This design was run with a modified .lib file in place of the original IHP SG13G2 PDK's. Gate delays, capacitances and power were changed (see the excerpt below), so these are not the results of the original IHP SG13G2. The PDK's .lef, .gds and wire RC files are unchanged.

[src/rtl/thresh_pkg.sv]
// Shared types and helpers for the multi-channel timeout counter.
package thresh_pkg;

  // Per-channel FSM state; also exported by each channel for observation.
  typedef enum logic [1:0] {
    IDLE    = 2'd0,
    COUNT   = 2'd1,
    EXPIRED = 2'd2
  } thresh_state_t;

  // Width of the threshold-write channel address; never narrower than 1 bit.
  function automatic int THRESH_CH_W(input int channels);
    return (channels > 1) ? $clog2(channels) : 1;
  endfunction

endpackage

[src/rtl/thresh_channel.sv]
// One timeout channel: IDLE/COUNT/EXPIRED FSM, tick counter and threshold compare.
// Strobes (start/ready/clear) are plain level-sampled controls, one decision per
// clock edge; there is no flow-control handshake on this block.
module thresh_channel
  import thresh_pkg::*;
#(
  parameter int WIDTH = 16
) (
  input  logic             clk,
  input  logic             rstN,
  input  logic             tick,
  input  logic             start,
  input  logic             ready,
  input  logic             clear,
  input  logic             rearm,
  input  logic [WIDTH-1:0] thresh,
  output thresh_state_t    state,
  output logic             timeout_pulse
);

  thresh_state_t    state_q, state_d;
  logic [WIDTH-1:0] count_q, count_d;
  logic             pulse_q, pulse_d;

  // Next-state logic. In COUNT, ready beats start, and start beats expiry.
  // The >= compare keeps the counter at or below the threshold, so a lowered
  // threshold simply expires on the next tick and no wrap handling is needed.
  always_comb begin
    state_d = state_q;
    count_d = count_q;
    pulse_d = 1'b0;
    case (state_q)
      IDLE: begin
        if (start) begin
          state_d = COUNT;
          count_d = '0;
        end
      end
      COUNT: begin
        if (ready) begin
          state_d = IDLE;
          count_d = '0;
        end else if (start) begin
          count_d = '0;
        end else if (tick) begin
          if (count_q >= thresh) begin
            pulse_d = 1'b1;
            count_d = '0;
            if (!rearm) state_d = EXPIRED;
          end else begin
            count_d = count_q + WIDTH'(1);
          end
        end
      end
      EXPIRED: begin
        if (start) begin
          state_d = COUNT;
          count_d = '0;
        end else if (clear) begin
          state_d = IDLE;
        end
      end
      default: begin
        state_d = IDLE;
        count_d = '0;
      end
    endcase
  end

  // State, counter and pulse registers; asynchronous active-low reset.
  always_ff @(posedge clk or negedge rstN) begin
    if (!rstN) begin
      state_q <= IDLE;
      count_q <= '0;
      pulse_q <= 1'b0;
    end else begin
      state_q <= state_d;
      count_q <= count_d;
      pulse_q <= pulse_d;
    end
  end

  assign state         = state_q;
  assign timeout_pulse = pulse_q;

endmodule

[src/rtl/multi_thresh_counter.sv]
// Multi-channel programmable timeout counter: shared prescaler, threshold
// register file and one thresh_channel instance per channel.
module multi_thresh_counter
  import thresh_pkg::*;
#(
  parameter int CHANNELS       = 4,
  parameter int WIDTH          = 16,
  parameter int DEFAULT_THRESH = 1000,
  parameter int PRESCALE       = 1
) (
  input  logic                             clk,
  input  logic                             rstN,
  input  logic [CHANNELS-1:0]              start,
  input  logic [CHANNELS-1:0]              ready,
  input  logic [CHANNELS-1:0]              clear,
  input  logic [CHANNELS-1:0]              rearm,
  input  logic                             thresh_wr,
  input  logic [THRESH_CH_W(CHANNELS)-1:0] thresh_ch,
  input  logic [WIDTH-1:0]                 thresh_data,
  output logic [CHANNELS-1:0]              busy,
  output logic [CHANNELS-1:0]              expired,
  output logic [CHANNELS-1:0]              timeout_pulse,
  output logic                             any_expired
);

  logic             tick;
  logic [WIDTH-1:0] thresh_q [CHANNELS];
  logic [WIDTH-1:0] thresh_d [CHANNELS];
  thresh_state_t    ch_state [CHANNELS];

  if (PRESCALE > 1) begin : g_prescale
    localparam int PW = $clog2(PRESCALE);
    logic [PW-1:0] pre_q, pre_d;

    // Free-running prescaler; wraps on the tick cycle.
    always_comb begin
      pre_d = (pre_q == PW'(PRESCALE - 1)) ? '0 : pre_q + PW'(1);
    end

    // Prescaler register.
    always_ff @(posedge clk or negedge rstN) begin
      if (!rstN) pre_q <= '0;
      else       pre_q <= pre_d;
    end

    assign tick = (pre_q == PW'(PRESCALE - 1));
  end else begin : g_no_prescale
    assign tick = 1'b1;
  end

  // Threshold write decode; addresses at or above CHANNELS match no entry.
  always_comb begin
    for (int i = 0; i < CHANNELS; i++) begin
      thresh_d[i] = thresh_q[i];
      if (thresh_wr && (int'(thresh_ch) == i)) thresh_d[i] = thresh_data;
    end
  end

  // Threshold register file, reset to the default threshold.
  always_ff @(posedge clk or negedge rstN) begin
    if (!rstN) begin
      for (int i = 0; i < CHANNELS; i++) thresh_q[i] <= WIDTH'(DEFAULT_THRESH);
    end else begin
      for (int i = 0; i < CHANNELS; i++) thresh_q[i] <= thresh_d[i];
    end
  end

  for (genvar g = 0; g < CHANNELS; g++) begin : g_ch
    thresh_channel #(
      .WIDTH(WIDTH)
    ) u_channel (
      .clk          (clk),
      .rstN         (rstN),
      .tick         (tick),
      .start        (start[g]),
      .ready        (ready[g]),
      .clear        (clear[g]),
      .rearm        (rearm[g]),
      .thresh       (thresh_q[g]),
      .state        (ch_state[g]),
      .timeout_pulse(timeout_pulse[g])
    );

    assign busy[g]    = (ch_state[g] == COUNT);
    assign expired[g] = (ch_state[g] == EXPIRED);
  end

  assign any_expired = |expired;

endmodule
[config.mk]
export PLATFORM = ihp-sg13g2
export DESIGN_NAME = multi_thresh_counter
export DESIGN_NICKNAME = d
export VERILOG_FILES = /design/src/rtl/thresh_pkg.sv /design/src/rtl/thresh_channel.sv /design/src/rtl/multi_thresh_counter.sv
export SDC_FILE = /design/constraint.sdc
export NUM_CORES = 1
export LEC_CHECK = 0
export ABC_AREA = 1
export BUFFER_PORTS_ARGS = -buffer_cell sg13g2_buf_2
export CORE_ASPECT_RATIO = 0.8
export CORE_MARGIN = 20
export CORE_UTILIZATION = 45
export DETAILED_ROUTE_END_ITERATION = 16
export HOLD_SLACK_MARGIN = 0.15
export LIB_FILES = /design/modified/sg13g2_stdcell_typ_1p20V_25C.lib
export PLACE_DENSITY = 0.77
export RECOVER_POWER = 100
export SYNTH_ARGS = -nofsm -noshare
export SYNTH_HDL_FRONTEND = slang
export SYNTH_SLANG_ARGS = --single-unit
[constraint.sdc]
create_clock -name clk -period 1.08 [get_ports clk]
set_clock_uncertainty 0.2 [all_clocks]
set_input_delay 0 -clock clk [delete_from_list [all_inputs] [get_ports clk]]
set_output_delay 0 -clock clk [all_outputs]
set_load 0.1 [all_outputs]
[ihp-sg13g2_excerpts/config.mk]
# Excerpt of ihp-sg13g2/config.mk
# A value set with ?= is a default, which the design's own settings replace.
export DONT_USE_CELLS += \
sg13g2_lgcp_1 \
sg13g2_sighold \
sg13g2_slgcp_1 \
sg13g2_dfrbp_2
export IO_PLACER_V ?= Metal2
export IO_PLACER_H ?= Metal3
export MIN_ROUTING_LAYER    ?= Metal2
export MAX_ROUTING_LAYER    ?= Metal5
[ihp-sg13g2_excerpts/tech.lef]
# Excerpt of ihp-sg13g2/lef/sg13g2_tech.lef
LAYER Metal2
  TYPE ROUTING ;
  DIRECTION VERTICAL ;
  PITCH 0.48 ;
  WIDTH 0.20 ;
END Metal2
LAYER Metal3
  TYPE ROUTING ;
  DIRECTION HORIZONTAL ;
  PITCH 0.42 ;
  WIDTH 0.20 ;
END Metal3
LAYER Metal4
  TYPE ROUTING ;
  DIRECTION VERTICAL ;
  PITCH 0.48 ;
  WIDTH 0.20 ;
END Metal4
LAYER Metal5
  TYPE ROUTING ;
  DIRECTION HORIZONTAL ;
  PITCH 0.42 ;
  WIDTH 0.20 ;
END Metal5
# Excerpt of ihp-sg13g2/lef/sg13g2_stdcell.lef
SITE CoreSite
  CLASS CORE ;
  SIZE 0.48 BY 3.78 ;
END CoreSite
[ihp-sg13g2_excerpts/setRC.tcl]
# Excerpt of ihp-sg13g2/setRC.tcl
# Resistance in kohm and capacitance in pF, per um of wire. Final timing uses extracted values instead.
set_layer_rc -layer Metal2 -resistance 2.53519E-03 -capacitance 1.69121E-04
set_layer_rc -layer Metal3 -resistance 1.54329E-03 -capacitance 1.82832E-04
set_layer_rc -layer Metal4 -resistance 6.31424E-04 -capacitance 1.66454E-04
set_layer_rc -layer Metal5 -resistance 6.84051E-04 -capacitance 8.57431E-05
set_wire_rc -signal -resistance 2.07259E-03 -capacitance 1.73072E-04
set_wire_rc -clock -resistance 2.48603E-03 -capacitance 1.44812E-04
[ihp-sg13g2_excerpts/modified/cells.lib]
/* modified .lib: these are not the original PDK's values */
/* An excerpt, not the whole library; the values are the modified ones that the flow read. Cells:
   for some kinds of gate, the type with the most instances after synthesis of the first run. It
   also covers part of the worst setup path after layout of the first run. Delay tables are given
   for some arcs of that path, cut to the rows and columns near its slews and loads. Of an arc's
   conditions, only those that set its delay on the path are kept. The other tables are samples, cut
   to their first index points. Everything else is left out. */
/* /design/modified/sg13g2_stdcell_typ_1p20V_25C.lib (modified) */
library (sg13g2_stdcell_typ_1p20V_25C) {
  delay_model : table_lookup;
  capacitive_load_unit (1,pf);
  leakage_power_unit : "1pW";
  time_unit : "1ns";
  voltage_unit : "1V";
  nom_voltage : 1.2;
  power_lut_template (POWER_7x7ds1) {
    variable_1 : input_transition_time;
    variable_2 : total_output_net_capacitance;
  }
  lu_table_template (TIMING_DELAY_7x7ds1) {
    variable_1 : input_net_transition;
    variable_2 : total_output_net_capacitance;
  }
  power_lut_template (passive_POWER_7x1ds1) {
    variable_1 : input_transition_time;
  }
  cell (sg13g2_a21oi_1) {
    area : 9.072;
    cell_leakage_power : 196.9;
    pin (Y) {
      direction : "output";
      function : "!((A1*A2)+B1)";
    }
    pin (A1) {
      direction : "input";
      capacitance : 0.00259197;
    }
    pin (A2) {
      direction : "input";
      capacitance : 0.00262256;
    }
    pin (B1) {
      direction : "input";
      capacitance : 0.00247533;
    }
  }
  cell (sg13g2_a221oi_1) {
    area : 14.5152;
    pin (Y) {
      direction : "output";
      function : "!((A1*A2)+(B1*B2)+C1)";
      timing () {
        related_pin : "A1";
        timing_sense : negative_unate;
        timing_type : combinational;
        when : "(A2 * B1 * !B2 * !C1)";
        cell_rise (TIMING_DELAY_7x7ds1) {
          index_1 ("0.0186, 0.0966");
          index_2 ("0.001, 0.0234, 0.039");
          values ( \
            "0.074753, 0.215145, 0.311445", \
            "0.0945959, 0.23646, 0.332999" \
          );
        }
      }
    }
    pin (A1) {
      direction : "input";
      capacitance : 0.00255123;
    }
    pin (A2) {
      direction : "input";
      capacitance : 0.00258212;
    }
    pin (B1) {
      direction : "input";
      capacitance : 0.0025151;
    }
    pin (B2) {
      direction : "input";
      capacitance : 0.00259771;
    }
    pin (C1) {
      direction : "input";
      capacitance : 0.00245607;
    }
  }
  cell (sg13g2_and2_1) {
    area : 9.072;
    cell_leakage_power : 199.535;
    pin (X) {
      direction : "output";
      function : "(A*B)";
      timing () {
        related_pin : "A";
        timing_sense : positive_unate;
        timing_type : combinational;
        cell_rise (TIMING_DELAY_7x7ds1) {
          index_1 ("0.0186, 0.0966");
          index_2 ("0.001, 0.0234, 0.039");
          values ( \
            "0.0424304, 0.0864525, 0.114422", \
            "0.0630318, 0.107677, 0.135598" \
          );
        }
      }
    }
    pin (A) {
      direction : "input";
      capacitance : 0.00233916;
    }
    pin (B) {
      direction : "input";
      capacitance : 0.00233323;
    }
  }
  cell (sg13g2_buf_1) {
    area : 7.2576;
    cell_leakage_power : 247.11;
    pin (X) {
      direction : "output";
      function : "A";
    }
    pin (A) {
      direction : "input";
      capacitance : 0.00228602;
    }
  }
  cell (sg13g2_buf_8) {
    area : 23.5872;
    pin (X) {
      direction : "output";
      function : "A";
      timing () {
        related_pin : "A";
        timing_sense : positive_unate;
        timing_type : combinational;
        cell_rise (TIMING_DELAY_7x7ds1) {
          index_1 ("0.0186, 0.0966");
          index_2 ("0.001, 0.1872, 0.312");
          values ( \
            "0.0536356, 0.123563, 0.165675", \
            "0.0899314, 0.160987, 0.202956" \
          );
        }
      }
    }
    pin (A) {
      direction : "input";
      capacitance : 0.00865144;
    }
  }
  cell (sg13g2_dfrbpq_1) {
    area : 48.9888;
    cell_leakage_power : 1082.29;
    pin (Q) {
      direction : "output";
      function : "IQ";
      timing () {
        related_pin : "CLK";
        timing_sense : non_unate;
        timing_type : rising_edge;
        cell_rise (TIMING_DELAY_7x7ds1) {
          index_1 ("0.0186, 0.0966");
          index_2 ("0.001, 0.0234");
          values ( \
            "0.12505, 0.177245", \
            "0.155106, 0.207762" \
          );
        }
      }
    }
    pin (CLK) {
      direction : "input";
      capacitance : 0.00301895;
      internal_power () {
        rise_power (passive_POWER_7x1ds1) {
          index_1 ("0.0186, 0.0966");
          values ( \
            "0.0079537, 0.00767556" \
          );
        }
      }
    }
    pin (D) {
      direction : "input";
      capacitance : 0.00154739;
    }
    pin (RESET_B) {
      direction : "input";
      capacitance : 0.00554446;
    }
    ff (IQ,IQN) {
      clear : "RESET_B'";
      clocked_on : "CLK";
      next_state : "D";
    }
  }
  cell (sg13g2_inv_1) {
    area : 5.4432;
    cell_leakage_power : 86.3144;
    pin (Y) {
      direction : "output";
      function : "!(A)";
      timing () {
        related_pin : "A";
        timing_sense : negative_unate;
        timing_type : combinational;
        cell_fall (TIMING_DELAY_7x7ds1) {
          index_1 ("0.0186, 0.0966");
          index_2 ("0.001, 0.0234");
          values ( \
            "0.0121291, 0.0440104", \
            "0.0242074, 0.0718885" \
          );
        }
      }
    }
    pin (A) {
      direction : "input";
      capacitance : 0.00263805;
    }
  }
  cell (sg13g2_nand2_1) {
    area : 7.2576;
    cell_leakage_power : 99.1196;
    pin (Y) {
      direction : "output";
      function : "!(A*B)";
      internal_power () {
        related_pin : "B";
        rise_power (POWER_7x7ds1) {
          index_1 ("0.0186, 0.0966");
          index_2 ("0.001, 0.0234, 0.039");
          values ( \
            "0.00166879, 0.00179501, 0.0017739", \
            "0.00153828, 0.00167855, 0.001683" \
          );
        }
      }
    }
    pin (A) {
      direction : "input";
      capacitance : 0.00245304;
    }
    pin (B) {
      direction : "input";
      capacitance : 0.0025314;
    }
  }
  cell (sg13g2_nand2_2) {
    area : 10.8864;
    pin (Y) {
      direction : "output";
      function : "!(A*B)";
      timing () {
        related_pin : "B";
        timing_sense : negative_unate;
        timing_type : combinational;
        cell_fall (TIMING_DELAY_7x7ds1) {
          index_1 ("0.0966, 0.174, 0.3294");
          index_2 ("0.001, 0.0468");
          values ( \
            "0.0424431, 0.125913", \
            "0.0523375, 0.14926", \
            "0.0647039, 0.187591" \
          );
        }
      }
    }
    pin (A) {
      direction : "input";
      capacitance : 0.00475288;
    }
    pin (B) {
      direction : "input";
      capacitance : 0.00485616;
    }
  }
  cell (sg13g2_nor2_1) {
    area : 7.2576;
    cell_leakage_power : 117.751;
    pin (Y) {
      direction : "output";
      function : "!(A+B)";
      internal_power () {
        related_pin : "B";
        rise_power (POWER_7x7ds1) {
          index_1 ("0.0186, 0.0966");
          index_2 ("0.001, 0.0234, 0.039");
          values ( \
            "0.00184645, 0.0021918, 0.00219388", \
            "0.00177749, 0.00198243, 0.00201179" \
          );
        }
      }
    }
    pin (A) {
      direction : "input";
      capacitance : 0.00249336;
    }
    pin (B) {
      direction : "input";
      capacitance : 0.00239363;
    }
  }
  cell (sg13g2_nor2b_2) {
    area : 12.7008;
    pin (Y) {
      direction : "output";
      function : "!(A+!B_N)";
      timing () {
        related_pin : "A";
        timing_sense : negative_unate;
        timing_type : combinational;
        cell_fall (TIMING_DELAY_7x7ds1) {
          index_1 ("0.0186, 0.0966, 0.174");
          index_2 ("0.001, 0.0468");
          values ( \
            "0.0148386, 0.0563968", \
            "0.0290787, 0.0905849", \
            "0.0365718, 0.116295" \
          );
        }
      }
    }
    pin (A) {
      direction : "input";
      capacitance : 0.00465075;
    }
    pin (B_N) {
      direction : "input";
      capacitance : 0.00219799;
    }
  }
  cell (sg13g2_o21ai_1) {
    area : 9.072;
    cell_leakage_power : 176.03;
    pin (Y) {
      direction : "output";
      function : "!((A1+A2)*B1)";
      timing () {
        related_pin : "A1";
        timing_sense : negative_unate;
        timing_type : combinational;
        cell_rise (TIMING_DELAY_7x7ds1) {
          index_1 ("0.0186, 0.0966");
          index_2 ("0.001, 0.0234");
          values ( \
            "0.0474575, 0.158775", \
            "0.0676973, 0.181783" \
          );
        }
      }
    }
    pin (A1) {
      direction : "input";
      capacitance : 0.00330412;
    }
    pin (A2) {
      direction : "input";
      capacitance : 0.00327379;
    }
    pin (B1) {
      direction : "input";
      capacitance : 0.00314544;
    }
  }
  cell (sg13g2_or4_1) {
    area : 14.5152;
    cell_leakage_power : 170.029;
    pin (X) {
      direction : "output";
      function : "(A+B+C+D)";
      timing () {
        related_pin : "A";
        timing_sense : positive_unate;
        timing_type : combinational;
        cell_rise (TIMING_DELAY_7x7ds1) {
          index_1 ("0.0186, 0.0966, 0.174");
          index_2 ("0.001, 0.0234, 0.039");
          values ( \
            "0.0452585, 0.091918, 0.121522", \
            "0.0741221, 0.120679, 0.150293", \
            "0.0940673, 0.141452, 0.170958" \
          );
        }
      }
    }
    pin (A) {
      direction : "input";
      capacitance : 0.00251021;
    }
    pin (B) {
      direction : "input";
      capacitance : 0.00242224;
    }
    pin (C) {
      direction : "input";
      capacitance : 0.00239046;
    }
    pin (D) {
      direction : "input";
      capacitance : 0.00231082;
    }
  }
  cell (sg13g2_xor2_1) {
    area : 14.5152;
    cell_leakage_power : 297.555;
    pin (X) {
      direction : "output";
      function : "(A^B)";
      timing () {
        related_pin : "A";
        timing_sense : non_unate;
        timing_type : combinational;
        cell_rise (TIMING_DELAY_7x7ds1) {
          index_1 ("0.0186, 0.0966");
          index_2 ("0.001, 0.0234, 0.039");
          values ( \
            "0.0317121, 0.10296, 0.151758", \
            "0.0471634, 0.120834, 0.169791" \
          );
        }
      }
    }
    pin (A) {
      direction : "input";
      capacitance : 0.00459622;
    }
    pin (B) {
      direction : "input";
      capacitance : 0.00410849;
    }
  }
}
Results with the modified .lib:
## Word level (Yosys, flattened, before mapping)

Index checks and enable logic that the tools add are counted.

| word-level totals | value |
|---|---|
| register bits | 140 |
| bits of input ports | 37 |
| output and inout bits | 13 |
| word-level logic and storage cells | 145 |

| cells by class | value |
|---|---|
| add/subtract/negate cells | 4 |
| $lt $le $gt $ge | 4 |
| equal/unequal tests | 35 |
| muxes and demuxes | 68 |
| reduce and logical (&&, ||, !) cells | 18 |

Operator list:

| operator | number |
|---|---|
| 2-to-1 mux 16 bit | 16 |
| one-hot mux 16 bit (2 select lines) | 4 |
| adder 16 x 1 -> 16 bit, second input constant | 4 |
| >= comparator 16 bit | 4 |
| 2-to-1 mux 2 bit | 28 |
| inequality test 3 bit, second input constant | 12 |
| one-hot mux 2 bit (3 select lines) | 4 |
| AND reduction 5 bit | 4 |
| 2-to-1 mux 1 bit | 16 |
| equality test 2 bit, second input constant | 6 |
| inequality test 3 x 2 -> 1 bit, second input constant | 4 |
| equality test 2 x 1 -> 1 bit, second input constant | 5 |
| logical NOT 2 bit | 5 |
| inequality test 2 x 1 -> 1 bit, second input constant | 4 |
| inequality test 2 bit, second input constant | 4 |
| OR reduction 2 bit | 4 |
| logical AND 1 bit | 4 |
| OR reduction 4 bit | 1 |

## Logic depth before layout (Yosys ltp)

Gate-level depths: netlist of the first run.

| logic depth | value |
|---|---|
| depth after elaboration | 5 |
| mapped depth | 19 |
| depth with buffers taken out | 19 |

## Hierarchy

From an unflattened synthesis of the first run, not the netlist that was laid out.

| unflattened totals | value |
|---|---|
| cell total of the unflattened synthesis | 997 |
| area, all modules | 14252.7 um^2 |

By module, submodules not included:

| module | instances | cells each | area each (um^2) | sequential area each (um^2) |
|---|---|---|---|---|
| multi_thresh_counter | 1 | 325 | 5258.1 | 3135.3 |
| thresh_channel (g_ch[0].u_channel ...) | 2 | 167 | 2206.0 | 930.8 |
| thresh_channel (g_ch[3].u_channel) | 1 | 172 | 2382.1 | 930.8 |
| thresh_channel (g_ch[1].u_channel) | 1 | 166 | 2200.6 | 930.8 |

## Worst setup path before layout of the first run

OpenSTA, ideal clock, no wires.

| timing path | value |
|---|---|
| kind | flip-flop to output port |
| start point | reg g_ch[2].u_channel.state_q[1] |
| end point | out any_expired |
| arrival time | 980 ps |
| required time | 880 ps |
| path slack | -100 ps |
| cell stages (with the launch flop) | 4 |
| buffers on the path | 0 |
| path through | dfrbpq_1 inv_1 nor2_1 or4_1 |

| between the ends | value |
|---|---|
| word-level cells in the longest chain between the ends | 2 |

Ends and longest elaborated chain:

| what | RTL line | source |
|---|---|---|
| start: declaration | thresh_channel.sv:21 | `thresh_state_t state_q, state_d;` |
| start signal: assignment | thresh_channel.sv:77 | `state_q <= state_d;` |
| equality test 2 bit | multi_thresh_counter.sv:85 | `assign expired[g] = (ch_state[g] == EXPIRED);` |
| named net expired[2] | multi_thresh_counter.sv:21 | `output logic [CHANNELS-1:0] expired,` |
| OR reduction 4 bit | multi_thresh_counter.sv:88 | `assign any_expired = \|expired;` |
| end: declaration | multi_thresh_counter.sv:23 | `output logic any_expired` |

The timed path passes the listed nets, and every way through them passes these cells.

## Worst setup path in the final report of the first run

| timing path | value |
|---|---|
| start point | reg g_ch[2].u_channel.count_q[12] |
| end point | reg g_ch[2].u_channel.count_q[2] |

| between the ends | value |
|---|---|
| word-level cells in the longest chain between the ends | 5 |

Ends and longest elaborated chain:

| what | RTL line | source |
|---|---|---|
| start: declaration | thresh_channel.sv:22 | `logic [WIDTH-1:0] count_q, count_d;` |
| start signal: assignment | thresh_channel.sv:78 | `count_q <= count_d;` |
| >= comparator 16 bit | thresh_channel.sv:46 | `if (count_q >= thresh) begin` |
| 2-to-1 mux 16 bit | thresh_channel.sv:46 |  |
| 2-to-1 mux 16 bit | thresh_channel.sv:43 | `end else if (start) begin` |
| 2-to-1 mux 16 bit | thresh_channel.sv:40 | `if (ready) begin` |
| one-hot mux 16 bit (2 select lines) | thresh_channel.sv:32 | `case (state_q)` |

No other way between the ends.
A chain may end at the register's enable or synchronous reset.

## The excerpt's cells in the synthesized netlist of the first run

Cells by type:

| library cell | number | area of all instances (um^2) |
|---|---|---|
| nand2_1 | 170 | 1233.8 |
| dfrbpq_1 | 140 | 6858.4 |
| inv_1 | 132 | 718.5 |
| nor2_1 | 129 | 936.2 |
| o21ai_1 | 85 | 771.1 |
| nand2_2 | 20 | 217.7 |
| buf_1 | 18 | 130.6 |
| a21oi_1 | 17 | 154.2 |
| and2_1 | 14 | 127.0 |
| a221oi_1 | 5 | 72.6 |
| nor2b_2 | 3 | 38.1 |
| or4_1 | 1 | 14.5 |
| xor2_1 | 1 | 14.5 |
| types not in the excerpt (14) | 152 | 1576.2 |
| all cells | 887 | 12863.6 |

## Slew, load and delay along the final worst setup path of the first run

Loads are pin plus wire capacitance. Wire resistance can move a delay away from a plain table lookup.

| start of the path | value |
|---|---|
| kind | flip-flop to flip-flop |
| launch clock arrival | 0.3502 ns |

Arcs:

| library cell | timing arc | edge in and out | wire delay to the input (ns) | input slew (ns) | load capacitance (pF) | cell delay (ns) |
|---|---|---|---|---|---|---|
| dfrbpq_1 | CLK -> Q | rise -> rise | 0.0000 | 0.0251 | 0.0070 | 0.1415 |
| dlygate4sd3_1 | A -> X | rise -> rise | 0.0000 | 0.0310 | 0.0090 | 0.3641 |
| inv_1 | A -> Y | rise -> fall | 0.0001 | 0.0537 | 0.0128 | 0.0381 |
| a221oi_1 | A1 -> Y | fall -> rise | 0.0001 | 0.0313 | 0.0070 | 0.1159 |
| nand2_2 | B -> Y | rise -> fall | 0.0001 | 0.1076 | 0.0054 | 0.0521 |
| nand2_2 | A -> Y | fall -> rise | 0.0000 | 0.0277 | 0.0111 | 0.0279 |
| nor2b_2 | A -> Y | rise -> fall | 0.0002 | 0.0311 | 0.0110 | 0.0268 |
| nor2_2 | B -> Y | fall -> rise | 0.0002 | 0.0251 | 0.0194 | 0.0663 |
| buf_8 | A -> X | rise -> rise | 0.0002 | 0.0735 | 0.0554 | 0.0995 |
| nor3_2 | C -> Y | rise -> fall | 0.0005 | 0.0396 | 0.0030 | 0.0224 |

| at the end point | value |
|---|---|
| arrival time | 1.3063 ns |
| required time | 1.1315 ns |
| path slack | -0.1748 ns |

Results with the modified .lib:
==> results_dict.tcl, run 1 <==
set metrics [dict create \
    synth_cells 887 \
    p_int_uw 13600 \
    swShare 0.229 \
    hold_class "input pin to flip-flop" \
    netlist_area_sq_um 12900 \
    die_area_sq_um 43800 \
    power.clock.fraction 0.456 \
    synth.distinct_cells 27 \
    grt_use_total 0.107 \
    fin_area_sq_um 20800 \
    drc 0 \
    die_h_um 191 \
    min_period_over_period 1.16 \
    grt_pass1_vias 7911 \
    r2r_cells 9 \
    initial_utilization 0.463 \
    worst_r2r_endpoint "g_ch[2].u_channel.count_q[2]" \
    finalMaxSlewViolations 0 \
    final-setup-viol-count 108 \
    port_buffers 49 \
    grt_start_max_net_pins 17 \
    grt_pass1_wl_mm 54.7 \
    rsz0062_at_grt "yes" \
    cp.arrival_ns 1.31 \
    antenna_found_initial 0 \
    power_uw 17600 \
    core-area_sq_um 27800 \
    metal2Wirelength_mm 19.7 \
    wire_per_inst_um 25.9 \
    cp-start-kind "flip-flop" \
    cts_buffers 49 \
    area_growth_pct 61.7 \
    ys_ff_latch 140 \
    crit_path_end "g_ch[2].u_channel.count_q[2]" \
    tightest_slew_ns 0.245 \
    critPathKind "flip-flop to flip-flop" \
    nWellTaps 0 \
    clk_path_buf_depth 3 \
    pwr-share-seq 0.334 \
    ios 50 \
    status "finished with violations" \
    yosysSeqAreaShare 0.533 \
    comb_power_share 0.210 \
    fanout_violations 1 \
    drt_pass1_iterations 5 \
    fmax_mhz 797 \
    cts_tree "built" \
    via_per_inst 5.83 \
    crit_fanout 7 \
    drive_gt1_frac 0.298 \
    dpl.hpwl_mm 18.8 \
    startpoint "g_ch[2].u_channel.count_q[12]" \
    wl_mm 36.0 \
    rows 39 \
    worst_ep_required_time_ns 1.13 \
    p_sw_uw 4040 \
    fin_nets 1421 \
    yosys.area.top_type_share 0.533 \
    powerDensity_nw_per_um2 847 \
    cp-end-kind "flip-flop" \
    clk_latency_ns 0.36 \
    gp_congestion 0.491 \
    p_leak_uw 1.48 \
    reg2reg_from "g_ch[2].u_channel.count_q[12]" \
    grt-ovfl-total 0 \
    synth-warning-count 1 \
    worst_slack_ns -0.175 \
    holdWs_ns -0.308 \
    fp.dieW_um 229 \
    cts_max_level 5 \
    regToRegSetupSlack_ns -0.17 \
    synth_area_leaders "dfrbpq_1 53%, nand2_1 9.6%, nor2_1 7.3%, o21ai_1 6.0%, inv_1 5.6%" \
    wl_metal3_mm 14.0 \
    relSlewSlack 0.902 \
    ir_drop_v 0.0155 \
    synth_nets 924 \
    violations "negative hold slack, max-fanout violations, negative setup slack" \
    hold_depth 5 \
    final-hold-violation-count 18 \
    placed_area_sq_um 14500 \
    num_vias 8132 \
    clkTransAtPathRegs_ns 0.03 \
    wl_metal4_mm 2.30 \
    ant_nets 0 \
    avgSynthCellArea_sq_um 14.5 \
    drtIter0Drc 481 \
    cap_violations 0 \
    yosys.area.top_type "dfrbpq_1" \
    period_needed_ns 1.25 \
    fin_setup_tns_ns -9.24 \
    diodes 0 \
    cts_root_buf "buf_8" \
    post-route-util 0.748 \
    clock-sinks 140 \
]
==> worst max-delay path: stages, from the launching register on <==
cell and delay, ns:
dfrbpq_1 0.14, dlygate4sd3_1 0.36, inv_1 0.04, a221oi_1 0.12
nand2_2 0.05, nand2_2 0.03, nor2b_2 0.03, nor2_2 0.07
buf_8 0.10, nor3_2 0.02
==> what timing repair did <==
| action | in CTS | in global routing |
|---|---|---|
| hold endpoints to repair | 280 | 39 |
| hold buffers | 185 | 4 |
| resized for setup | 141 | 116 |
| pin swaps | 25 | 34 |
| setup buffers | 80 | 21 |
| setup endpoints to repair | 74 | 89 |
==> power by group through the flow <==
stage	Combinational, uW	Clock, uW	Sequential (uW)
after floorplan	1210	0	5790
after global placement	1970	0	5850
after detailed placement	2030	0	5870
after CTS	3170	7950	5840
after global routing	3920	8290	5920
final	3700	8040	5880
==> final cells by class <==
cell class	instances	area, sq um
inverters	132	753
flip-flops and latches	140	6890
repair buffers	468	5590
clock buffers	61	1610
multi-input cells	593	5950
fillers	1065	7010
==> per-stage QoR <==
stage          hold WS [ns]  worst slack [ns]  cells
5_1_grt              -0.318            -0.237   1394
6_report             -0.308            -0.175   1394
2_1_floorplan        -0.140           -0.0175    887
3_5_place_dp        -0.0505            -0.148   1072
4_1_cts              -0.322           -0.0724   1389
3_3_place_gp        -0.0507           -0.0718   1072
==> Yosys cell counts <==
master	n
buf_2	1
nand4_1	3
a21oi_1	17
buf_4	3
nor2b_1	16
dfrbpq_1	140
nor2_1	129
nor2b_2	3
nand3_1	7
a221oi_1	5
or4_1	1
nand2_2	20
nor2_2	20
buf_1	18
and2_1	14
nor3_2	14
nor3_1	65
nor4_1	4
xor2_1	1
nand2b_1	3
and3_1	1
inv_1	132
o21ai_1	85
nand2_1	170
and3_2	1
or2_1	1
a22oi_1	13
==> cell usage in the layout, fill, tap and decap left out, types with 20 or more instances in the layout <==
| cell type | instances |
|---|---|
| nor3_2 | 67 |
| inv_1 | 113 |
| buf_1 | 197 |
| nor2_2 | 57 |
| buf_2 | 69 |
| buf_8 | 52 |
| dfrbpq_1 | 120 |
| nand2_1 | 106 |
| o21ai_1 | 85 |
| dlygate4sd3_1 | 186 |
| nand2_2 | 84 |
| dfrbpq_2 | 20 |
| nor2_1 | 92 |
==> routing by layer <==
| layer | vias up | share of wire | GRT usage |
|---|---|---|---|
| Metal2 | 3783 | 0.55 | 0.287 |
| Metal5 | - | 0.00011 | 0 |
| Metal1 | 3947 | - | - |
| Metal3 | 400 | 0.39 | 0.152 |
| Metal4 | 2 | 0.064 | 0.00503 |
==> state kept, by name (all words and copies together), names as in the netlist <==
name and flops:
g_ch.u_channel.state 8, thresh_q 64, g_ch.u_channel.timeout_pulse 4, g_ch.u_channel.count_q 64
==> cells by family after synthesis <==
family	Yosys count	share of synthesized area
buffers and inverters	154	0.0701
xor gates and xnor gates	1	0.00113
DFF	140	0.533
and+or+nand+nor	472	0.307
AOI/OAI and AO/OA	120	0.0885
==> worst min-delay path by stage <==
stage / startpoint / end / slack, ns
after floorplan: thresh_data[6] / thresh_q[22] / -0.14
after global placement: start[2] / g_ch[2].u_channel.state[0] / -0.05
after detailed placement: start[2] / g_ch[2].u_channel.state[0] / -0.05
after CTS: start[3] / g_ch[3].u_channel.state[0] / -0.32
after global routing: start[3] / g_ch[3].u_channel.state[0] / -0.32
final: start[3] / g_ch[3].u_channel.state[0] / -0.31
(Power assumes the default switching activity.)
==> run 2: changes to the inputs <==
- BUFFER_PORTS_ARGS: -buffer_cell sg13g2_buf_2 -> unset
- DONT_BUFFER_PORTS: unset -> 1
- PLACE_DENSITY: 0.77 -> 0.74
Results with the modified .lib:
==> results_dict.tcl, run 2 (synthesized netlist as in run 1, its figures left out) <==
set metrics [dict create \
    die_area_sq_um 43800 \
    ios 50 \
    cp.arrival_ns 1.37 \
    placed_area_sq_um 13700 \
    port_buffers 0 \
    num_vias 7681 \
    status "finished with violations" \
    wl_mm 34.5 \
    relSlewSlack 0.865 \
    antenna_found_initial 0 \
    drc 0 \
    fill_cells 1099 \
    drtIter0Drc 589 \
    clkTransAtPathRegs_ns 0.03 \
    cts_max_level 5 \
    metal2Wirelength_mm 19.1 \
    drt_pass1_iterations 5 \
    multiInputGateArea_sq_um 5930 \
    cp-end-kind "flip-flop" \
    hold_class "input pin to async pin" \
    p_int_uw 13400 \
    swShare 0.223 \
    cts_buffers 49 \
    clock-sinks 140 \
    grt-ovfl-total 0 \
    final_common_cell "dlygate4sd3_1" \
    grt_pass1_vias 7405 \
    fp.dieW_um 229 \
    final-hold-violation-count 154 \
    grt_use_total 0.0974 \
    grt_pass1_wl_mm 50.0 \
    worst_slack_ns -0.247 \
    min_period_over_period 1.23 \
    final_cells 1295 \
    core-area_sq_um 27800 \
    crit_fanout 5 \
    cap_violations 0 \
    cts_tree "built" \
    critPathKind "input pin to flip-flop" \
    dpl.hpwl_mm 16.9 \
    gp_congestion 0.501 \
    cts_root_buf "buf_8" \
    ant_nets 0 \
    violations "negative hold slack, max-fanout violations, negative setup slack" \
    worst_ep_required_time_ns 1.13 \
    drive_gt1_frac 0.282 \
    wl_metal3_mm 13.4 \
    comb_power_share 0.196 \
    p_sw_uw 3870 \
    p_leak_uw 1.56 \
    cp-start-kind "input pin" \
    fanout_violations 1 \
    rsz0062_at_grt "yes" \
    final_cell_mix "204 x dlygate4sd3_1, 123 x buf_1, 116 x dfrbpq_1" \
    initial_utilization 0.463 \
    final-setup-viol-count 87 \
    wire_per_inst_um 26.6 \
    holdWs_ns -0.460 \
    clk_latency_ns 0.35 \
    nWellTaps 0 \
    die_h_um 191 \
    period_needed_ns 1.33 \
    fin_nets 1321 \
    ir_drop_v 0.0236 \
    reg2reg_from "g_ch[1].u_channel.count_q[1]" \
    area_growth_pct 56.8 \
    regToRegSetupSlack_ns -0.18 \
    regArea_sq_um 6900 \
    r2r_cells 14 \
    powerDensity_nw_per_um2 859 \
    clk_path_buf_depth 3 \
    finalMaxSlewViolations 0 \
    grt_start_max_net_pins 141 \
    rows 39 \
    wl_metal4_mm 2.02 \
    fmax_mhz 753 \
    fin_area_sq_um 20200 \
    tightest_slew_ns 0.339 \
    diodes 0 \
    power.clock.fraction 0.463 \
    pwr-share-seq 0.341 \
    via_per_inst 5.93 \
    dp_cells 992 \
    worst_r2r_endpoint "g_ch[1].u_channel.count_q[13]" \
]
-- run 2: cell count changes in the layout (fill, tap and decap cells not counted), sizes merged --
cell and change:
dlygate4sd3 +18, dlygate4sd2 +5, buf -122
-- run 2: metal layers --
metal | GRT usage | vias up | part of all wire
Metal5 | 0 | - | 0
Metal4 | 0.00111 | 0 | 0.059
Metal3 | 0.141 | 322 | 0.39
Metal2 | 0.262 | 3598 | 0.55
Metal1 | - | 3761 | -
-- run 2: power groups by stage --
stage / registers (uW) / logic (uW) / clock network, uW
after floorplan: 5790 / 1210 / 0
after global placement: 5850 / 1760 / 0
after detailed placement: 5860 / 1820 / 0
after CTS: 5840 / 2950 / 7980
after global routing: 5930 / 3600 / 8270
final: 5900 / 3400 / 8020
-- run 2: critical path, cell delays in order --
cell and delay, ns:
dlygate4sd3_1 0.38, inv_1 0.05, nand3_1 0.06, buf_4 0.10
dlygate4sd3_1 0.46, buf_1 0.11, buf_1 0.12, o21ai_1 0.09
-- run 2: final cells by class --
cell class | instances | share of cell area
clock buffers | 62 | 0.0803
inverters | 132 | 0.0376
multi-input cells | 593 | 0.294
flip-flops and latches | 140 | 0.342
repair buffers | 368 | 0.246
-- run 2: through the flow --
step / worst slack (ns) / TNS (ns) / util / power (uW)
floorplan: -0.0175 / -0.0323 / - / 7000
global placement: -0.103 / -3.47 / 0.494 / 7610
detailed placement: -0.114 / -4.51 / 0.494 / 7680
CTS: -0.0827 / -1.86 / 0.698 / 16800
global route: -0.246 / -12.16 / 0.725 / 17800
finish: -0.247 / -6.96 / 0.725 / 17300
-- run 2: worst max-delay path by stage --
stage | start | end | slack [ns] | cells after the start
finish | thresh_ch[0] | thresh_q[26] | -0.25 | 8
global route | thresh_ch[0] | thresh_q[26] | -0.25 | 8
CTS | g_ch[1].u_channel.count_q[0] | g_ch[1].u_channel.count_q[13] | -0.08 | 14
detailed placement | g_ch[1].u_channel.count_q[2] | g_ch[1].u_channel.count_q[12] | -0.11 | 17
global placement | g_ch[1].u_channel.count_q[2] | g_ch[1].u_channel.count_q[12] | -0.10 | 17
floorplan | g_ch[3].u_channel.state[0] | g_ch[3].u_channel.count_q[15] | -0.02 | 16
-- run 2: repair_timing --
| item | 4_1_cts | 5_1_grt |
|---|---|---|
| endpoints found under the hold margin | 280 | 216 |
| hold buffers | 198 | 12 |
| pin swaps | 23 | 31 |
| endpoints found under the setup margin | 72 | 108 |
| gates resized for setup | 127 | 129 |
| setup buffers | 26 | 16 |
==> run 3: changes to the inputs <==
- CORE_UTILIZATION: 45 -> 56
- PLACE_DENSITY: 0.74 -> 0.88
- SETUP_SLACK_MARGIN: unset -> 0.02
Results with the modified .lib:
==> results_dict.tcl, run 3 (synthesized netlist as in run 1, its figures left out) <==
set metrics [dict create \
    status "finished with violations" \
    violations "negative hold slack, max-fanout violations, negative setup slack" \
    cp-end-kind "flip-flop" \
    ant_nets 0 \
    min_period_over_period 1.29 \
    rsz0062_at_grt "yes" \
    p_sw_uw 4450 \
    regToRegSetupSlack_ns -0.31 \
    placed_area_sq_um 13700 \
    p_leak_uw 0.750 \
    worst_ep_required_time_ns 1.14 \
    cts_root_buf "buf_8" \
    grt_pass1_vias 8051 \
    finalMaxSlewViolations 0 \
    clock-sinks 140 \
    die_h_um 176 \
    die_area_sq_um 36800 \
    clk_latency_ns 0.37 \
    reg2reg_from "g_ch[1].u_channel.count_q[0]" \
    grt_start_max_net_pins 141 \
    drt_pass1_iterations 5 \
    swShare 0.247 \
    antenna_found_initial 0 \
    pwr-share-seq 0.329 \
    port_buffers 0 \
    pre_cts_slack_ns -0.132 \
    ios 50 \
    cts_tree "built" \
    clk_path_buf_depth 3 \
    fp.dieW_um 209 \
    crit_fanout 3 \
    initial_utilization 0.575 \
    num_vias 9332 \
    wire_per_inst_um 35.7 \
    holdWs_ns -0.478 \
    rows 35 \
    nWellTaps 0 \
    grt_use_total 0.145 \
    dp_cells 992 \
    dpl.hpwl_mm 16.6 \
    final_common_cell "dlygate4sd3_1" \
    wl_mm 47.2 \
    grt-ovfl-total 0 \
    period_needed_ns 1.39 \
    power.clock.fraction 0.462 \
    grt_pass1_wl_mm 60.5 \
    p_int_uw 13600 \
    drc 0 \
    cts_buffers 49 \
    comb_power_share 0.209 \
    post-route-util 0.912 \
    final_cell_mix "195 x dlygate4sd3_1, 152 x buf_1, 114 x dfrbpq_1" \
    drive_gt1_frac 0.295 \
    cts_max_level 5 \
    final_cells 1322 \
    r2r_cells 14 \
    powerDensity_nw_per_um2 883 \
    fin_setup_tns_ns -16.66 \
    core-area_sq_um 22400 \
    gp_congestion 0.566 \
    diodes 0 \
    hold_class "input pin to async pin" \
    cap_violations 0 \
    relSlewSlack 0.865 \
    fanout_violations 1 \
    worst_slack_ns -0.309 \
    clkTransAtPathRegs_ns 0.03 \
    cp.arrival_ns 1.45 \
    fin_area_sq_um 20400 \
    tightest_slew_ns 0.338 \
    fill_cells 530 \
    fin_nets 1348 \
    cp-start-kind "flip-flop" \
    ir_drop_v 0.0136 \
    drtIter0Drc 1251 \
    worst_r2r_endpoint "g_ch[1].u_channel.count_q[15]" \
    fmax_mhz 720 \
    final-setup-viol-count 89 \
    via_per_inst 7.06 \
    critPathKind "flip-flop to flip-flop" \
    final-hold-violation-count 147 \
    area_growth_pct 58.4 \
]
## run 3: worst max path at each step
stage / startpoint / endpoint / slack (ns) / depth (start not counted)
after global placement: g_ch[1].u_channel.count_q[2] / g_ch[1].u_channel.count_q[11] / -0.08 / 18
after CTS: g_ch[1].u_channel.count_q[0] / g_ch[1].u_channel.count_q[15] / -0.10 / 14
after global routing: g_ch[1].u_channel.count_q[1] / g_ch[1].u_channel.count_q[15] / -0.35 / 14
after detailed placement: g_ch[3].u_channel.count_q[1] / g_ch[3].u_channel.count_q[8] / -0.13 / 18
final: g_ch[1].u_channel.count_q[0] / g_ch[1].u_channel.count_q[15] / -0.31 / 14
after floorplan: g_ch[3].u_channel.state[0] / g_ch[3].u_channel.count_q[15] / -0.02 / 16
## run 3: area by class of cell
| cell class | instances | area [sq um] | share of cell area |
|---|---|---|---|
| clock buffers | 62 | 1620 | 0.0795 |
| inverters | 132 | 764 | 0.0375 |
| multi-input cells | 593 | 5980 | 0.293 |
| flip-flops and latches | 140 | 6910 | 0.339 |
| repair buffers | 395 | 5110 | 0.251 |
## run 3: timing repair
| action | in CTS | in global routing |
|---|---|---|
| setup endpoints to repair | 81 | 97 |
| gates resized for setup | 167 | 116 |
| hold buffers | 190 | 8 |
| hold endpoints to repair | 280 | 223 |
| pin swaps | 31 | 50 |
| setup buffers | 55 | 45 |
## run 3: metrics by stage
stage	hold slack, ns	total power, uW
after floorplan	-0.140	7010
after global placement	-0.137	7560
after detailed placement	-0.137	7640
after CTS	-0.444	16900
after global routing	-0.480	18400
final	-0.478	18000
## run 3: power groups by stage
| stage | registers, uW | clock network [uW] | logic [uW] |
|---|---|---|---|
| floorplan | 5790 | 0 | 1210 |
| global placement | 5840 | 0 | 1720 |
| detailed placement | 5850 | 0 | 1780 |
| CTS | 5830 | 8000 | 3030 |
| global route | 5960 | 8500 | 3930 |
| finish | 5930 | 8320 | 3760 |
## run 3: worst max-delay path, cell delays in order (launching register included)
cell	delay, ns
dfrbpq_1	0.15
nand2_2	0.05
nor3_2	0.09
nand2_2	0.06
nor3_2	0.12
nand2_2	0.06
nor2b_2	0.05
nand2_2	0.06
nor2b_2	0.06
nand2_2	0.05
nor2_2	0.09
nand2_2	0.07
nor3_2	0.08
nor2_1	0.05
nor2_1	0.05
## run 3: layer usage
| metal | share of wire | GRT usage | wire [um] |
|---|---|---|---|
| Metal2 | 0.47 | 0.411 | 22100 |
| Metal3 | 0.35 | 0.183 | 16300 |
| Metal4 | 0.18 | 0.0172 | 8310 |
| Metal5 | 0.0097 | 0 | 459 |
